`config.mk`:
```
export PLATFORM = asap7
export DESIGN_NAME = sg_cfg_ctrl
export DESIGN_NICKNAME = d
export VERILOG_FILES = /design/src/rtl/sg_cfg_ctrl.sv
export SDC_FILE = /design/constraint.sdc
export NUM_CORES = 1
export LEC_CHECK = 0
export ABC_AREA = 1
export BUFFER_PORTS_ARGS = -buffer_cell BUFx2_ASAP7_75t_R
export CAP_MARGIN = 20
export CELL_PAD_IN_SITES_DETAIL_PLACEMENT = 1
export CELL_PAD_IN_SITES_GLOBAL_PLACEMENT = 1
export CORE_MARGIN = 2
export CORE_UTILIZATION = 35
export CORNER = TC
export DETAILED_ROUTE_END_ITERATION = 16
export PLACE_DENSITY_LB_ADDON = 0.1
export SLEW_MARGIN = 20
export SYNTH_ARGS = -nofsm -noshare
export SYNTH_HDL_FRONTEND = slang
export SYNTH_SLANG_ARGS = --single-unit
```
`constraint.sdc`:
```
# times in ps, capacitances in fF
create_clock -name PCLK -period 545 [get_ports PCLK]
set_clock_uncertainty 15 [all_clocks]
set_input_delay 54.5 -clock PCLK [delete_from_list [all_inputs] [get_ports PCLK]]
set_output_delay 54.5 -clock PCLK [all_outputs]
set_load 1 [all_outputs]
```
`src/rtl/sg_cfg_ctrl.sv`:
```
// rtl/sg_cfg_ctrl.sv - sync-generator timing reconfiguration sequencer with frame watchdog
// New timing words are latched into shadows and only applied on a VSYNC_ref falling edge.
module sg_cfg_ctrl #(
    parameter int VS_TIMEOUT   = 2000000,
    parameter int SETTLE_LINES = 4
) (
    input  logic        PCLK,
    input  logic        reset,
    input  logic        VSYNC_ref,
    input  logic        HSYNC_ref,
    input  logic        cfg_req,
    input  logic [31:0] cfg_h_info,
    input  logic [31:0] cfg_v_info,
    input  logic [31:0] cfg_x_info,
    output logic [31:0] h_info,
    output logic [31:0] v_info,
    output logic [31:0] x_info,
    output logic        sg_reset_n,
    output logic        cfg_busy,
    output logic        cfg_done,
    output logic        no_sync
);

    localparam int              WD_W      = $clog2(VS_TIMEOUT + 1);
    localparam logic [WD_W-1:0] WD_MAX    = WD_W'(VS_TIMEOUT);
    localparam logic [7:0]      LINE_LAST = 8'(SETTLE_LINES - 1);

    typedef enum logic [2:0] {
        S_IDLE,
        S_WAIT_VS,
        S_APPLY,
        S_SETTLE,
        S_RUN
    } state_t;

    state_t          r_state;
    state_t          w_state_nx;

    logic            r_vs_prev;
    logic            r_hs_prev;
    logic            w_vs_fall;
    logic            w_hs_fall;

    logic [WD_W-1:0] r_watchdog;
    logic [WD_W-1:0] w_watchdog_nx;
    logic            r_no_sync;

    logic [31:0]     r_sh_h;
    logic [31:0]     r_sh_v;
    logic [31:0]     r_sh_x;
    logic [31:0]     r_h_info;
    logic [31:0]     r_v_info;
    logic [31:0]     r_x_info;
    logic            r_pending;
    logic            r_valid;

    logic [7:0]      r_line_cnt;
    logic            r_sg_reset_n;
    logic            w_sg_reset_n_nx;
    logic            r_cfg_done;
    logic            w_cfg_done_nx;
    logic            w_apply;

    assign w_vs_fall = r_vs_prev & ~VSYNC_ref;
    assign w_hs_fall = r_hs_prev & ~HSYNC_ref;

    always_comb begin
        w_watchdog_nx = r_watchdog;
        if (w_vs_fall) begin
            w_watchdog_nx = '0;
        end else if (r_watchdog != WD_MAX) begin
            w_watchdog_nx = r_watchdog + WD_W'(1);
        end
    end

    always_ff @(posedge PCLK) begin
        if (reset) begin
            r_vs_prev  <= 1'b1;
            r_hs_prev  <= 1'b1;
            r_watchdog <= WD_MAX;
            r_no_sync  <= 1'b1;
        end else begin
            r_vs_prev  <= VSYNC_ref;
            r_hs_prev  <= HSYNC_ref;
            r_watchdog <= w_watchdog_nx;
            r_no_sync  <= (w_watchdog_nx == WD_MAX);
        end
    end

    // Sync loss outranks every other transition and parks the generator in reset.
    always_comb begin
        w_state_nx      = r_state;
        w_sg_reset_n_nx = r_sg_reset_n;
        w_cfg_done_nx   = 1'b0;
        w_apply         = 1'b0;
        if ((r_state != S_IDLE) && r_no_sync) begin
            w_state_nx      = S_IDLE;
            w_sg_reset_n_nx = 1'b0;
        end else begin
            case (r_state)
                S_IDLE: begin
                    w_sg_reset_n_nx = 1'b0;
                    if (!r_no_sync && (r_pending || r_valid)) begin
                        w_state_nx = S_WAIT_VS;
                    end
                end
                S_WAIT_VS: begin
                    if (w_vs_fall) begin
                        w_state_nx = S_APPLY;
                    end
                end
                S_APPLY: begin
                    w_sg_reset_n_nx = 1'b0;
                    w_apply         = 1'b1;
                    w_state_nx      = S_SETTLE;
                end
                S_SETTLE: begin
                    w_sg_reset_n_nx = 1'b0;
                    if (w_hs_fall && (r_line_cnt == LINE_LAST)) begin
                        w_state_nx      = S_RUN;
                        w_sg_reset_n_nx = 1'b1;
                        w_cfg_done_nx   = 1'b1;
                    end
                end
                S_RUN: begin
                    if (r_pending) begin
                        w_state_nx = S_WAIT_VS;
                    end
                end
                default: begin
                    w_state_nx      = S_IDLE;
                    w_sg_reset_n_nx = 1'b0;
                end
            endcase
        end
    end

    always_ff @(posedge PCLK) begin
        if (reset) begin
            r_state      <= S_IDLE;
            r_sg_reset_n <= 1'b0;
            r_cfg_done   <= 1'b0;
            r_line_cnt   <= '0;
        end else begin
            r_state      <= w_state_nx;
            r_sg_reset_n <= w_sg_reset_n_nx;
            r_cfg_done   <= w_cfg_done_nx;
            if (w_apply) begin
                r_line_cnt <= '0;
            end else if ((r_state == S_SETTLE) && w_hs_fall) begin
                r_line_cnt <= r_line_cnt + 8'd1;
            end
        end
    end

    // APPLY copies the shadows as they stood before any request landing in that same cycle.
    always_ff @(posedge PCLK) begin
        if (reset) begin
            r_sh_h    <= '0;
            r_sh_v    <= '0;
            r_sh_x    <= '0;
            r_h_info  <= '0;
            r_v_info  <= '0;
            r_x_info  <= '0;
            r_pending <= 1'b0;
            r_valid   <= 1'b0;
        end else begin
            if (cfg_req) begin
                r_sh_h <= cfg_h_info;
                r_sh_v <= cfg_v_info;
                r_sh_x <= cfg_x_info;
            end
            if (w_apply && r_pending) begin
                r_h_info <= r_sh_h;
                r_v_info <= r_sh_v;
                r_x_info <= r_sh_x;
                r_valid  <= 1'b1;
            end
            if (cfg_req) begin
                r_pending <= 1'b1;
            end else if (w_apply) begin
                r_pending <= 1'b0;
            end
        end
    end

    assign h_info     = r_h_info;
    assign v_info     = r_v_info;
    assign x_info     = r_x_info;
    assign sg_reset_n = r_sg_reset_n;
    assign cfg_done   = r_cfg_done;
    assign no_sync    = r_no_sync;
    assign cfg_busy   = r_pending | (r_state == S_WAIT_VS) | (r_state == S_APPLY)
                      | (r_state == S_SETTLE);

endmodule

```
==> results of run 1 <==
[cell type report]
type | count | area (sq um)
Fill cell | 2674 | 208
Sequential cell | 231 | 67.4
Multi-Input combinational cell | 588 | 60.5
Timing Repair Buffer | 510 | 38.5
Clock buffer | 47 | 6.74
Inverter | 130 | 5.79
Tap cell | 146 | 4.26
Clock inverter | 1 | 0.0729
[flip-flops by register name, summed over array words and instances, names as in the netlist]
signal	count
x_info	32
r_watchdog	21
h_info	32
r_sh_x	32
r_sh_h	32
v_info	32
r_state	3
r_line_cnt	8
no_sync	1
r_sh_v	32
r_vs_prev	1
r_valid	1
r_hs_prev	1
cfg_done	1
sg_reset_n	1
r_pending	1
[layout by cell type (no fill, tap or decap), drive strengths merged]
cell / instances
NOR2: 48
NAND3: 5
AND3: 16
DFFHQN: 231
OA21: 8
AND5: 1
OA211: 193
INV: 131
OAI22: 2
AND2: 14
BUF: 557
OR5: 1
NAND2: 238
AND4: 6
OR3: 1
OAI21: 16
AO21: 9
XOR2: 3
OR2: 4
XNOR2: 1
AOI21: 12
NOR3: 10
[cell usage after synthesis (3+ instances only)]
cell type  count
NOR3x1        10
BUFx3         10
OA21x2         8
AO21x1         9
INVx1        128
NAND2x1      232
AND3x1        15
DFFHQNx1     231
XOR2x2         3
BUFx2         56
OR2x2          4
AND4x1         5
NAND3x1        5
AND2x2        11
NOR2x2         5
AND2x4         3
OAI21x1       16
NAND2x2        6
OA211x2      193
AOI21x1       12
NOR2x1        43
[worst register-to-register path, stage delays in order, from the launching register on]
cell,delay (ps)
DFFHQNx1,50
INVx1,11
NAND2x1,64
INVx1,99
NOR2x1,28
NAND2x1,18
NAND2x1,18
NOR2x1,18
NAND2x2,13
NOR2x1,12
NAND3x1,16
OAI21x1,11
[where the power goes]
group          switching (uW)  internal [uW]
Clock                     179            225
Sequential               20.5            551
Combinational            90.8            108
Total                     290            885
[per-stage QoR]
step | area (sq um) | setup slack [ps] | instances
global placement | 154 | 144 | 1307
global route | 183 | 140 | 1653
CTS | 181 | 160 | 1628
detailed placement | 154 | 140 | 1307
finish | 183 | 163 | 1653
floorplan | 139 | 248 | 1018
[routing by layer]
metal  global-route usage, %  up-vias  part of all wire, %
M6                         0        0                    0
M5                      2.28        2                  6.7
M3                      13.6      398                   47
M4                      2.05      181                  6.7
M2                      15.2     5437                   40
M1                         -     4299                    -
M7                         0        -                    0
[kinds of logic (layout without fill, tap and decap cells)]
group                  Yosys count  after routing
AND/OR/NAND/NOR                344            344
XOR/XNOR                         4              4
flip-flops                     231            231
AO/OA/AOI/OAI                  240            240
buffers and inverters          199            688
[worst paths after layout]
check	to	cells past startpoint
min	r_pending$_SDFFE_PP0P_	3
max reg2reg	no_sync$_SDFF_PP1_	11
max	no_sync$_SDFF_PP1_	11
min reg2reg	r_pending$_SDFFE_PP0P_	1
==> results.md, run 1 <==
- Core footprint: 392 sq um
- Wirelength per Cell: 2.00 um
- YS warnings: 1
- DPL Wire Length: 2.20 mm
- H-tree depth: 1
- Hold Crit Start: reset
- Peak VDD IR: 1740 uV
- First-pass GRT wire length: 5.12 mm
- Starting DRT DRC Count: 228
- Antenna viol nets, final: 0
- Antenna diode count: 0
- PwrDens: 6410 mW/mm^2
- Port Buffers: 200
- Synthesized flop and latch total: 231
- Clock Latency Late Sink: 102 ps
- Post_cts resized: 0
- Crit-path cells: INVx1 > NAND2x1 > INVx1 > NOR2x1 > NAND2x1 > NAND2x1 > NOR2x1 > NAND2x2 > NOR2x1 > NAND3x1 > OAI21x1
- Crit path max-delay family: simple AND/OR/NAND/NOR gates
- Reg-to-Reg Start: r_vs_prev$_SDFF_PP1_
- WL M2: 1.32 mm
- Post-synthesis xor/xnor area fraction: 0.461%
- CP Class: flop to flop
- Mapped Area: 139 sq um
- Post-synthesis compound-gate area fraction: 19.9%
- TritonCTS Buffers: 29
- Part of the cycle the worst path needs: 70.0%
- Clock slew at reported path FFs: 16 ps
- M4 wire length: 223 um
- Max clock buf depth: 3
- Async set-reset flop share out of synthesis: 0%
- Largest family of logic cells by synthesized area: simple AND/OR/NAND/NOR gates
- Max_slew headroom: 36.3%
- Top cell type by total area after synthesis: DFFHQNx1
- Leading register cell type out of synthesis: DFFHQNx1
- Syn Nets: 1119
- Min Tclk post-route: 382 ps
- Status: finished, final reports clean
- Area added between synthesis and finish: 31.8%
- Mean area per synthesized cell: 0.137 sq um
- Total GRT Usage: 6.80%
- Die W: 23.9 um
- Root buf cell: BUFx4
- DR vias/cell: 6.24
- Dominant cells by area after synthesis: DFFHQNx1 (48%), OA211x2 (16%), NAND2x1 (15%)
- GR Overflow Total: 0
- Adder-cell share of the synthesized area: 0%
- Worst-path fanout max: 13
- Largest net degree at the start of global routing: 119
- Postcts setup bufs: 0
- Share of layout cells above drive strength 1: 53.0%
- Die height: 23.9 um
- Hold crit path type: primary input to flop
- Worst Setup Start Kind: flop
- Synth unique cells: 32
- Max Fclk: 2620 MHz
- Pins over their slew limit: 0
- RSZ-0062 raised after global routing: false
- Slowest-stage cell, CP: INVx1
- RD Place Congestion: 0.533
- Worst setup startpoint: r_vs_prev$_SDFF_PP1_
- WHS: 7.83 ps
- Hold buffer count at cts: 273
- CTS sink cnt: 231
- Sequential share of the synthesized area: 48.4%
- Nets: 1591
- Total power: 1170 uW
- DRC violations left: 0
- Post-synthesis simple-gate area fraction: 23.1%
- CP Capture Type: flop
- MaxCap Viol Count: 0
- Row Count: 73
- TNS Setup: 0 ps
- Final setup fails: 0
- Pre-antenna DRT Iters: 4
- Via count: 10300
- Slew @ Worst Pin: 204 ps
- R2r setup slk: 163 ps
- Hold Vio Cnt, Final: 0
- CP Data Arrival Time: 460 ps
- Routed WL: 3.31 mm
- Static leakage: 0.170 uW
- Die area: 573 sq um
- IO Count: 201
- Synth top area share: 48.4%
- Routed length on M3: 1.55 mm
- TritonCTS clock tree: done
- Worst path bufs/invs: 2
- Vias in the first global route: 10100
- Cells after Synth: 1018
- CP peak stage delay: 96 ps
- Post-route core utilization: 46.8%
- Required time of the critical path: 623 ps
- Initial core utilization: 35.5%
No activity file was read; power rests on OpenSTA's default activity.
==> run 2, diff against run 1 <==
==> constraint.sdc (replaced) <==
# times in ps, capacitances in fF
create_clock -name PCLK -period 330 [get_ports PCLK]
set_clock_uncertainty 15 [all_clocks]
set_input_delay 33 -clock PCLK [delete_from_list [all_inputs] [get_ports PCLK]]
set_output_delay 33 -clock PCLK [all_outputs]
set_load 1 [all_outputs]
==> run 2 against run 1 <==
  * Global-route usage grew 0.20 points
  * Combinational power grew 77%
  * Core utilization increased by 2.4 points
  * Routed wire length increased by 8.3%
  * Clock-buffer cell count is 6 higher
  * Hold slack improved by 0.35 ps
  * Worst setup slack lost 150 ps
  * Critical path depth down 3
  * Cell count rose by 7.2%
  * Critical endpoint is now x_info[0]$_SDFFE_PP0P_
  * Largest cell class unchanged
==> results.md, run 2 (synthesis results as in run 1) <==
- Root buf cell: BUFx4
- Clock slew at reported path FFs: 16 ps
- DRC violations left: 0
- Antenna diode count: 0
- Status: finished, final reports clean
- Part of the power in the clock network: 37.1%
- DPL Wire Length: 2.27 mm
- TritonCTS Buffers: 30
- Commonest cells after routing, fill and taps aside: BUFx2 (606), NAND2x1 (232), DFFHQNx1 (231)
- Final setup fails: 0
- Vias in the first global route: 10200
- CP Data Arrival Time: 390 ps
- Largest net degree at the start of global routing: 91
- Max clock buf depth: 3
- Most common cell after layout, fill and taps aside: BUFx2
- Antenna viol nets, final: 0
- Static leakage: 0.180 uW
- Peak VDD IR: 2990 uV
- GR Overflow Total: 0
- Core footprint: 392 sq um
- First-pass GRT wire length: 5.27 mm
- Via count: 10900
- CP Capture Type: flop
- DR vias/cell: 6.17
- Fill cells: 2721
- Die W: 23.9 um
- Pins over their slew limit: 0
- Part of the cycle the worst path needs: 96.3%
- TritonCTS clock tree: done
- CTS sink cnt: 231
- Die height: 23.9 um
- Hold Vio Cnt, Final: 0
- RSZ-0062 raised after global routing: false
- CP Class: flop to flop
- Min Tclk post-route: 318 ps
- Row Count: 73
- Die area: 573 sq um
- Slew @ Worst Pin: 149 ps
- Sequential group share of total power: 45.7%
- Total power: 2060 uW
- Routed WL: 3.58 mm
- Worst-path fanout max: 44
- Sw Ratio: 24.4%
- Pre-antenna DRT Iters: 4
- MaxCap Viol Count: 0
- Worst Setup Start Kind: flop
- Starting DRT DRC Count: 219
- Switch Pwr: 504 uW
- Cell-internal power: 1560 uW
- Required time of the critical path: 403 ps
- PwrDens: 10700 mW/mm^2
- Comb pwr share: 17.1%
- Clock Latency Late Sink: 103 ps
- Area added between synthesis and finish: 38.4%
- Max Fclk: 3150 MHz
- Port Buffers: 200
- Hold crit path type: primary input to flop
- IO Count: 201
- Share of layout cells above drive strength 1: 56.4%
- Nets: 1704
- Initial core utilization: 35.5%
- Wirelength per Cell: 2.02 um
- TNS Setup: 0 ps
- RD Place Congestion: 0.538
- Total GRT Usage: 7.00%
- H-tree depth: 1
- Max_slew headroom: 53.6%
-- run 2: changes by cell type in the layout (fill, tap and decap cells not counted) --
cell,before,now
BUFx24,1,0
BUFx6f,5,6
BUFx2,505,606
BUFx8,26,28
BUFx3,6,15
BUFx10,2,10
INVx5,0,1
BUFx16f,2,0
-- run 2: path summary, 6_finish.rpt --
path	endpoint	cells after the start	slack, ps	from
setup / recovery	x_info[0]$_SDFFE_PP0P_	8	12	r_state[1]$_SDFFE_PP0P_
hold / removal	r_sh_v[11]$_SDFFE_PP0P_	5	8	cfg_req
setup reg to reg	x_info[0]$_SDFFE_PP0P_	8	12	r_state[1]$_SDFFE_PP0P_
hold reg to reg	r_pending$_SDFFE_PP0P_	1	53	r_pending$_SDFFE_PP0P_
-- run 2: stage by stage --
stage	instances	worst slack [ps]	area, sq um	util [%]	hold slack [ps]
after floorplan	1018	33.5	139	-	24.8
after global placement	1319	27.1	155	39.6	47.5
after detailed placement	1319	22.1	155	39.6	48.1
after CTS	1651	20.6	184	46.9	-55.1
after global routing	1772	0.620	193	49.1	2.47
final	1772	12.4	193	49.1	8.18
-- run 2: routing by layer --
layer  vias to the layer above  GRT usage [%]  routed length, um
M1                        4531              -                  -
M2                        5859           15.0               1370
M3                         363           14.6               1740
M4                         176           2.15                242
M5                           0           2.29                223
M6                           0              0                  0
M7                           -              0                  0
-- run 2: final cells by class --
type | instances | area, sq um | area share (%)
sequential | 231 | 67.4 | 35.0
multi-input combinational | 588 | 60.5 | 31.4
timing repair buffer | 622 | 46.4 | 24.1
clock buffer | 53 | 8.03 | 4.17
inverter | 130 | 5.79 | 3.01
tap | 146 | 4.26 | 2.21
clock inverter | 2 | 0.175 | 0.0909
-- run 2: critical path, stage by stage, from the launching register on --
cell,delay [ps]
DFFHQNx1,61
INVx1,19
AND3x1,24
NAND2x1,17
NOR2x1,19
BUFx6f,31
BUFx10,34
NAND2x1,23
OA211x2,29
-- run 2: power groups by stage --
stage | combinational (uW) | sequential [uW] | clock (uW)
floorplan | 198 | 967 | 0
global route | 376 | 944 | 813
finish | 353 | 943 | 766
global placement | 269 | 969 | 0
CTS | 330 | 943 | 780
detailed placement | 269 | 969 | 0
-- run 2: repair_timing --
item / in CTS / in global routing
endpoints found under the setup margin: 0 / 3
hold endpoints to repair: 132 / 130
hold buffers: 277 / 121
gates resized for setup: 0 / 1
setup buffers: 0 / 0
==> run 3, diff against run 2 <==
--- a/config.mk
+++ b/config.mk
@@ -11,7 +11,7 @@
 export CELL_PAD_IN_SITES_DETAIL_PLACEMENT = 1
 export CELL_PAD_IN_SITES_GLOBAL_PLACEMENT = 1
 export CORE_MARGIN = 2
-export CORE_UTILIZATION = 35
+export CORE_UTILIZATION = 40
 export CORNER = TC
 export DETAILED_ROUTE_END_ITERATION = 16
 export PLACE_DENSITY_LB_ADDON = 0.1
==> run 3 against run 2 <==
  * Critical path depth is 2 higher
  * Combinational power increased by 2%
  * Hold slack worse by 1.5 ps
  * Clock-buffer cell count shrank 4
==> results.md, run 3 (synthesis results as in run 1) <==
- DPL Wire Length: 2.29 mm
- Final setup fails: 0
- RD Place Congestion: 0.552
- Peak VDD IR: 2810 uV
- Die height: 22.6 um
- Post_cts resized: 0
- GR Overflow Total: 0
- Worst setup startpoint: r_watchdog[2]$_SDFF_PP0_
- Worst R2R End: no_sync$_SDFF_PP1_
- Max clock buf depth: 3
- Core footprint: 341 sq um
- CTS sink cnt: 231
- Starting DRT DRC Count: 163
- First-pass GRT wire length: 5.30 mm
- Reg-to-Reg Start: r_watchdog[2]$_SDFF_PP0_
- Initial core utilization: 40.8%
- TritonCTS clock tree: done
- TNS Setup: 0 ps
- Number of cells on the worst reg-to-reg path: 10
- Worst-path fanout max: 8
- Fill cells: 2542
- DR vias/cell: 6.30
- Routed WL: 3.69 mm
- MaxCap Viol Count: 0
- Worst Setup Start Kind: flop
- Largest net degree at the start of global routing: 104
- Required time of the critical path: 411 ps
- Wirelength per Cell: 2.09 um
- DRC violations left: 0
- Total GRT Usage: 7.78%
- Min Tclk post-route: 315 ps
- CP Capture Type: flop
- Hold Vio Cnt, Final: 0
- Clock Latency Late Sink: 102 ps
- Commonest cells after routing, fill and taps aside: BUFx2 (609), NAND2x1 (232), DFFHQNx1 (231)
- R2r setup slk: 15 ps
- Pins over their slew limit: 0
- Row Count: 68
- Max Fclk: 3170 MHz
- Part of the cycle the worst path needs: 95.6%
- PwrDens: 10300 mW/mm^2
- Pre-antenna DRT Iters: 4
- Max_slew headroom: 44.4%
- Share of layout cells above drive strength 1: 56.4%
- Root buf cell: BUFx4
- CP Data Arrival Time: 397 ps
- Most common cell after layout, fill and taps aside: BUFx2
- IO Count: 201
- Pre-CTS WS: 33.4 ps
- Clock slew at reported path FFs: 15 ps
- Hold Crit Start: VSYNC_ref
- Final worst slack: 14.6 ps
- Hold crit path type: primary input to flop
- Antenna diode count: 0
- Vias in the first global route: 10300
- Nets: 1710
- Die W: 22.6 um
- Static leakage: 0.181 uW
- Critical Path End: no_sync$_SDFF_PP1_
- TritonCTS Buffers: 29
- Area added between synthesis and finish: 38.1%
- H-tree depth: 1
- Die area: 513 sq um
- Via count: 11100
- Antenna viol nets, final: 0
- Slew @ Worst Pin: 178 ps
- Port Buffers: 200
- Status: finished, final reports clean
- CP Class: flop to flop
- RSZ-0062 raised after global routing: false
-- run 3: cell count changes in the layout (fill, tap and decap cells not counted) --
cell and change:
INVx6 +1, BUFx3 -2, INVx5 -1, BUFx2 +3, BUFx8 -2, INVx3 -1, BUFx6f +12, BUFx10 -8
-- run 3: cell type report --
cell class	count	area [sq um]	share of cell area, %
Sequential cell	231	67.4	35.1
Multi-Input combinational cell	588	60.5	31.5
Timing Repair Buffer	629	47.5	24.7
Clock buffer	49	6.75	3.52
Inverter	130	5.79	3.02
Tap cell	136	3.97	2.07
Clock inverter	1	0.117	0.0608
-- run 3: stage by stage --
step	instance area, sq um	hold slack, ps	instances	total power, uW	util (%)
final	192	6.65	1764	1970	56.3
after global routing	192	3.28	1764	2030	56.3
after CTS	183	-54.4	1643	1950	53.7
after detailed placement	156	43.8	1317	1240	45.8
after global placement	156	43.4	1317	1240	45.8
after floorplan	139	24.8	1018	1160	-
-- run 3: worst max-delay path, stage by stage, from the launching register on --
cell and delay [ps]:
DFFHQNx1 71, NOR2x2 24, NAND2x2 25, NOR2x2 31
NAND2x1 22, XNOR2x2 42, NAND2x1 15, NOR2x1 16
NAND3x1 17, OAI21x1 12, BUFx2 20
-- run 3: metal layers --
metal	vias to the layer above	global-route usage, %	wire [um]
M1	4539	-	-
M2	5937	16.7	1360
M3	468	16.4	1880
M4	166	2.20	246
M5	0	2.44	196
M6	0	0	0
M7	-	0	0
-- run 3: worst min-delay path by stage --
stage | end | slack (ps) | depth (start not counted)
after floorplan | r_vs_prev$_SDFF_PP1_ | 25 | 2
after global placement | r_vs_prev$_SDFF_PP1_ | 43 | 3
after detailed placement | r_vs_prev$_SDFF_PP1_ | 44 | 3
after CTS | r_sh_h[24]$_SDFFE_PP0P_ | -54 | 2
after global routing | r_vs_prev$_SDFF_PP1_ | 3 | 7
final | r_vs_prev$_SDFF_PP1_ | 7 | 7
-- run 3: timing repair --
item	CTS	global route
hold endpoints to repair	133	99
hold buffers	276	121
setup buffers	0	0
-- run 3: power breakdown --
part / leakage, uW / switching (uW) / total, uW / internal, uW
clock network: 0.00880 / 296 / 665 / 369
logic: 0.121 / 161 / 359 / 198
registers: 0.0515 / 34.4 / 944 / 910
total: 0.181 / 492 / 1970 / 1480
